--- config.mk ---
export PLATFORM = asap7
export DESIGN_NAME = adc_cfg_shifter
export DESIGN_NICKNAME = d
export VERILOG_FILES = /design/src/rtl/adc_cfg_shifter.sv
export SDC_FILE = /design/constraint.sdc
export NUM_CORES = 2
export LEC_CHECK = 0
export ABC_AREA = 1
export BUFFER_PORTS_ARGS = -buffer_cell BUFx2_ASAP7_75t_R
export CAP_MARGIN = 40
export CORE_MARGIN = 1
export CORE_UTILIZATION = 65
export CORNER = WC
export CTS_CLUSTER_SIZE = 40
export DETAILED_ROUTE_END_ITERATION = 8
export MAX_ROUTING_LAYER = M5
export PLACE_DENSITY_LB_ADDON = 0.12
export SLEW_MARGIN = 20
export SYNTH_ARGS = -nofsm -noshare
export SYNTH_HDL_FRONTEND = slang
export SYNTH_SLANG_ARGS = --single-unit
--- constraint.sdc ---
# times in ps, capacitances in fF
create_clock -name CLK -period 14610 [get_ports CLK]
set_input_delay 4383 -clock CLK [delete_from_list [all_inputs] [get_ports CLK]]
set_output_delay 4383 -clock CLK [all_outputs]
set_load 2 [all_outputs]
--- src/rtl/adc_cfg_shifter.sv ---
// Configuration frame table and MSB-first serializer for the ADC serial port.
// Frame capture and shifting are paced by the sequencer's LOAD/SHEN/SCKEN strobes.
module adc_cfg_shifter #(
    parameter int WORD_W    = 48,
    parameter int NUM_WORDS = 17
) (
    input  logic              CLK,
    input  logic              RST,
    input  logic [4:0]        ADR,
    input  logic              LOAD,
    input  logic              SHEN,
    input  logic              SCKEN,
    input  logic              DONE,
    input  logic              WR_EN,
    input  logic [4:0]        WR_ADDR,
    input  logic [WORD_W-1:0] WR_DATA,
    output logic              WR_ACK,
    output logic              SDATA,
    output logic              SCLK_EN,
    output logic              CSB,
    output logic [4:0]        FRAMES,
    output logic              ADR_ERR,
    output logic              CONFIGURED,
    output logic              BUSY
);

    logic [WORD_W-1:0] r_table [NUM_WORDS];
    logic [WORD_W-1:0] r_sreg;
    logic              r_sclk_en;
    logic              r_csb;
    logic [4:0]        r_frames;
    logic              r_adr_err;
    logic              r_configured;
    logic              r_done_q;
    logic              r_wr_ack;

    logic              w_adr_ok;
    logic              w_wr_addr_ok;
    logic              w_busy;
    logic              w_wr_ok;
    logic              w_seq_start;
    logic              w_done_rise;
    logic [WORD_W-1:0] w_load_word;

    assign w_adr_ok     = (int'(ADR) < NUM_WORDS);
    assign w_wr_addr_ok = (int'(WR_ADDR) < NUM_WORDS);
    assign w_busy       = SCKEN | r_sclk_en;
    assign w_wr_ok      = WR_EN & ~w_busy & w_wr_addr_ok;
    // r_sclk_en is last cycle's SCKEN: a LOAD after an idle serial clock opens a new sequence.
    assign w_seq_start  = LOAD & ~r_sclk_en;
    assign w_done_rise  = DONE & ~r_done_q;

    always_comb begin
        w_load_word = '0;
        if (w_adr_ok) begin
            w_load_word = r_table[ADR];
        end
    end

    always_ff @(posedge CLK or posedge RST) begin
        if (RST) begin
            for (int i = 0; i < NUM_WORDS; i++) begin
                r_table[i] <= '0;
            end
        end else if (w_wr_ok) begin
            r_table[WR_ADDR] <= WR_DATA;
        end
    end

    always_ff @(posedge CLK or posedge RST) begin
        if (RST) begin
            r_wr_ack <= 1'b0;
        end else begin
            r_wr_ack <= w_wr_ok;
        end
    end

    // LOAD wins over SHEN so a new frame never loses its MSB.
    always_ff @(posedge CLK or posedge RST) begin
        if (RST) begin
            r_sreg <= '0;
        end else if (LOAD) begin
            r_sreg <= w_load_word;
        end else if (SHEN) begin
            r_sreg <= {r_sreg[WORD_W-2:0], 1'b0};
        end
    end

    always_ff @(posedge CLK or posedge RST) begin
        if (RST) begin
            r_sclk_en <= 1'b0;
            r_csb     <= 1'b1;
            r_done_q  <= 1'b0;
        end else begin
            r_sclk_en <= SCKEN;
            r_csb     <= ~(SHEN & ~LOAD);
            r_done_q  <= DONE;
        end
    end

    always_ff @(posedge CLK or posedge RST) begin
        if (RST) begin
            r_frames <= '0;
        end else if (w_seq_start) begin
            r_frames <= 5'd1;
        end else if (LOAD && (r_frames != 5'd31)) begin
            r_frames <= r_frames + 5'd1;
        end
    end

    always_ff @(posedge CLK or posedge RST) begin
        if (RST) begin
            r_adr_err <= 1'b0;
        end else if (w_seq_start) begin
            r_adr_err <= ~w_adr_ok;
        end else if (LOAD && !w_adr_ok) begin
            r_adr_err <= 1'b1;
        end
    end

    // The error flag checked here is the one accumulated before this cycle.
    always_ff @(posedge CLK or posedge RST) begin
        if (RST) begin
            r_configured <= 1'b0;
        end else if (w_seq_start) begin
            r_configured <= 1'b0;
        end else if (w_done_rise && !r_adr_err) begin
            r_configured <= 1'b1;
        end
    end

    assign WR_ACK     = r_wr_ack;
    assign SDATA      = r_sreg[WORD_W-1];
    assign SCLK_EN    = r_sclk_en;
    assign CSB        = r_csb;
    assign FRAMES     = r_frames;
    assign ADR_ERR    = r_adr_err;
    assign CONFIGURED = r_configured;
    assign BUSY       = w_busy;

endmodule

# [Word-level counts from Yosys, hierarchy flattened]
# Index checks and enable logic that the tools add are counted.
# Widths: inputs -> output; s select.
[totals] input_bits=65 register_bits=875 elab_cells=71 out_inout_bits=12
[classes] order_cmp=5 bitwise=14 n_mux=15 add_sub_neg=1 reduce_logical=10 n_eq_ne=1
[ops] op="$bwmux 816" n=1
[ops] op="$mux 48" n=6
[ops] op="$bmux 48 s5" n=1
[ops] op="$demux 48 s5" n=1
[ops] op="$ge 6x6->1 const B" n=2
[ops] op="$not 5->6" n=2
[ops] op="$lt 5x5->1 const B" n=2
[ops] op="$mux 5" n=2
[ops] op="$reduce_bool 2->1" n=4
[ops] op="$lt 6x1->1 const B" n=1
[ops] op="$not 1->1" n=6
[ops] op="$add 5x1->5 const B" n=1
[ops] op="$and 1x1->1" n=5
[ops] op="$ne 5x5->1 const B" n=1
[ops] op="$logic_and 1x1->1" n=4
[ops] op="$mux 1" n=4
[ops] op="$logic_not 1->1" n=2
[ops] op="$or 1x1->1" n=1

# [Longest topological paths before layout]
[logic_depth] depth_word=6 ltp_mapped=11 mapped_depth_nobuf=8

# [Worst setup path before layout]
# No wires, ideal clock.
[synth_timing] path_type="input to output" start="input SCKEN" end="output BUSY" path_slack_ps=5809.1 stages=2 t_arrival_ps=4417.9 path_cell_list="INVx1 > NAND2x1"
[synth_via] elab_chain_cells=1
[synth_rtl] item="start: declaration" line_no="12" text="input logic SCKEN,"
[synth_rtl] item="$or 1x1->1" line_no="47" text="assign w_busy = SCKEN | r_sclk_en;"
[synth_rtl] item="end: declaration" line_no="24" text="output logic BUSY"
# Every way passes these cells.

# [Final worst setup path]
# Ends and elaborated chain as after synthesis.

==> results.md <==
Run status:
- The run finished, with violations left.
- The checks that failed: max-slew violations.

Die:
- The die boundary width is 35.0 µm.
- The floorplan step defined a die boundary enclosing 1220 µm².
- In this run the standard cell core region covers 1080 µm².
- The floorplan row count is 121.
- Once the floorplan was initialized, standard cells occupied 65.7% of the core.
- Pin placement for this block handled 77 I/O pins.
- The height of the die is 35.0 µm.

STA:
- The final setup skew is 16.5 ps.
- Setup violations remaining at the end of the flow were counted as 0.
- Setup repair after global routing left no endpoint under its margin.
- The number of pins with negative max-slew slack in the final report is 44.
- The hold slack is 81.1 ps.
- Counting I/O delays and the setup requirement, the final critical path takes 8867 ps.
- The final count of hold timing violations is 0.
- The highest achievable clock rate is 113 MHz.
- The post-route clock period utilization is 60.7%.
- The worst max-slew margin expressed relative to the limit is -18.0%.
- For the pin with the worst max-slew slack, the measured transition is 377 ps.
- The sum of negative setup slack is 0 ps.

Detailed routing:
- The per-cell via count in the routed design is 8.08.
- The post-detailed-route DRC marker count is 0.
- The post-detailed-route count of antenna-violating nets is 0.
- The average routed wire per standard cell is 2.76 µm.
- Wires add up to 15600 µm.
- The first TritonRoute pass finished after 6 iterations.
- In this run, the number of DRC markers left after iteration 0 of detailed routing was 1114.
- The detailed router placed 45863 vias in this run.

Yosys:
- For this run, the number of Yosys warnings is 1.
- The share of the Yosys chip area taken by registers is 46.9%.
- Summing every instance area after synthesis gives 707 µm².
- The number of synthesized register bits is 875.
- The number of unique standard cell types used by synthesis is 33.
- The gate count after technology mapping is 4688.
- The post-synthesis area per instance is 0.151 µm².

CTS:
- In this run, post-CTS hold repair placed 0 buffers.
- The clock slew at the register clock pins of the worst setup and hold paths is 22 ps.
- The later pin in the worst-skew pair is clocked with a latency of 153 ps.
- The clock sink count is 875.
- TritonCTS built the clock tree.
- The buffer depth of the longest clock path is 3.
- The root buffer cell is BUFx8_ASAP7_75t_R.
- The number of instances resized during post-cts repair is 0.
- TritonCTS created 49 clock buffers.
- The level count of the clock H-tree is 2.
- Post-CTS timing repair inserted 0 buffers for setup.

Worst hold path:
- The hold path startpoint is r_table[136].
- The number of instances on the worst hold path is 1.
- The path class of the tightest hold or removal check is reg2reg.
- The worst hold path terminates at r_table[136].

Pwr:
- The overall power of the completed layout is 136 µW.
- Power spread over the standard cell area amounts to 180 nW/µm².
- The cell leakage power is 6.55 µW.
- The worst-case IR drop observed on VDD is 0.000107 V.

Layout:
- The final antenna diode count is 0.
- In the final layout, the multi-input gates occupy 331 µm².
- The most common cell after layout, fill and taps aside is OAI21x1_ASAP7_75t_R.
- The total area of sequential cells is 332 µm².
- For this run, the share of the core covered by cells in the final layout is 70.1%.
- Cells with a size suffix above 1 make up 9.66% of the layout.
- In the layout the commonest cells are OAI21x1_ASAP7_75t_R, NAND2x1_ASAP7_75t_R, DFFASRHQNx1_ASAP7_75t_R, TIEHIx1_ASAP7_75t_R, NOR2x1_ASAP7_75t_R.
- The final-stage net count is 5400.
- The area added between synthesis and finish is 6.57%.
- The count of filler cells inserted in the layout is 5785.

Worst setup path:
- The worst reg2reg path depth is 7.
- The required time at the worst-slack endpoint is 10227 ps.
- The type of element launching the critical path is an input port.
- The startpoint of the most critical register-to-register path is SCLK_EN.
- The setup path with the least slack is of type in2out.
- The signal arrival time at the worst endpoint is 4484 ps.
- The endpoint of the worst register-to-register path is r_table[376].
- In this run the worst path has a maximum fanout of 2.
- The worst setup path is captured at a primary output.
- The flop-to-flop setup slack is 13758 ps.

Place:
- The final weighted congestion of routability-driven global placement is 0.626.
- Detailed placement ended at an HPWL of 9560 µm.
- The number of port buffers is 76.

Run:
- The max-cap violation count is 0.

GRT:
- The number of global-route vias before repair was 40963.
- The sum of overflow across all layers after global routing is 0.
- The global-route wire length before repair is 23700 µm.
- Entering global routing, the biggest net connects 88 pins.
- The total global routing track utilization is 20.1%.
## how the worst max path moves through the flow
stage | start | end | slack (ps) | cells after the start
finish | SCKEN | BUSY | 5743 | 4
global route | SCKEN | BUSY | 5738 | 4
CTS | SCKEN | BUSY | 5744 | 4
detailed placement | SCKEN | BUSY | 5744 | 4
global placement | SCKEN | BUSY | 5740 | 4
floorplan | RST | CSB | 4938 | 1
## through the flow
step / cells / setup WS [ps] / instance area [µm²]
global placement: 5574 / 5740 / 731
detailed placement: 5576 / 5744 / 731
finish: 5674 / 5743 / 754
CTS: 5663 / 5744 / 751
floorplan: 5562 / 4938 / 746
global route: 5674 / 5738 / 754
## cell type report
class / instances / area share (%)
Inverter: 140 / 0.859
Tap cell: 303 / 1.17
Sequential cell: 875 / 44.0
Clock inverter: 7 / 0.0793
Clock buffer: 80 / 2.59
Timing Repair Buffer: 172 / 2.29
Tie cell: 875 / 5.08
Multi-Input combinational cell: 3222 / 43.9
## cell usage after synthesis
cell type	n	area, µm²
OAI21x1_ASAP7_75t_R	1022	119
NAND2x1_ASAP7_75t_R	979	85.6
DFFASRHQNx1_ASAP7_75t_R	875	332
NOR2x1_ASAP7_75t_R	307	26.9
BUFx2_ASAP7_75t_R	264	19.2
AOI21x1_ASAP7_75t_R	256	29.9
AO21x1_ASAP7_75t_R	206	18.0
INVx1_ASAP7_75t_R	136	5.95
BUFx3_ASAP7_75t_R	117	10.2
AND2x2_ASAP7_75t_R	96	8.40
OR3x1_ASAP7_75t_R	82	7.17
AOI211x1_ASAP7_75t_R	70	12.2
OR2x2_ASAP7_75t_R	70	6.12
OA21x2_ASAP7_75t_R	61	6.23
BUFx4f_ASAP7_75t_R	35	4.08
BUFx6f_ASAP7_75t_R	24	3.50
AOI221x1_ASAP7_75t_R	20	4.08
AND2x4_ASAP7_75t_R	16	2.33
AOI22x1_ASAP7_75t_R	9	1.31
BUFx4_ASAP7_75t_R	8	0.816
NOR3x1_ASAP7_75t_R	6	0.962
AND3x1_ASAP7_75t_R	5	0.437
NAND3x1_ASAP7_75t_R	5	0.802
INVx2_ASAP7_75t_R	4	0.233
NOR2x2_ASAP7_75t_R	3	0.437
XOR2x2_ASAP7_75t_R	3	0.481
AND4x1_ASAP7_75t_R	2	0.204
AND4x2_ASAP7_75t_R	2	0.233
AO22x1_ASAP7_75t_R	1	0.131
BUFx12f_ASAP7_75t_R	1	0.262
BUFx5_ASAP7_75t_R	1	0.117
OAI22x1_ASAP7_75t_R	1	0.146
TIEHIx1_ASAP7_75t_R	1	0.0437
## state kept, by name (all words and copies together), names as in the netlist
name and cells:
r_table 816, r_sreg 48, FRAMES 5, ADR_ERR 1, CONFIGURED 1, CSB 1
SCLK_EN 1, WR_ACK 1, r_done_q 1
## cells by family (layout without fill, tap and decap cells)
kind of cell	count (synthesis)	in the layout	share of synthesized area [%]
AO/OA/AOI/OAI	1646	1646	27.0
AND/OR/NAND/NOR	1573	1573	19.7
flip-flops	875	875	46.9
buffers and inverters	590	399	6.28
XOR/XNOR	3	3	0.0680
other	1	875	0.00618
## metal layers
metal	up-vias	global-route usage [%]	wire length, µm
M2	26606	36.7	4960
M6	0	-	0
M3	3293	34.3	8400
M4	165	1.84	1980
M1	15799	-	-
M7	-	-	0
M5	0	2.20	299
## report_power, final
group / leakage [µW] / switching [µW] / internal [µW] / total, µW
logic: 3.62 / 12.8 / 8.95 / 25.4
registers: 2.51 / 6.18 / 60.7 / 69.4
clock network: 0.420 / 19.1 / 21.8 / 41.3
## worst max-delay path: stages
cell and delay, ps:
BUFx2_ASAP7_75t_R 26, INVx1_ASAP7_75t_R 22, NAND2x1_ASAP7_75t_R 16, BUFx2_ASAP7_75t_R 36
Note: power is estimated with default switching activity, not from simulation.
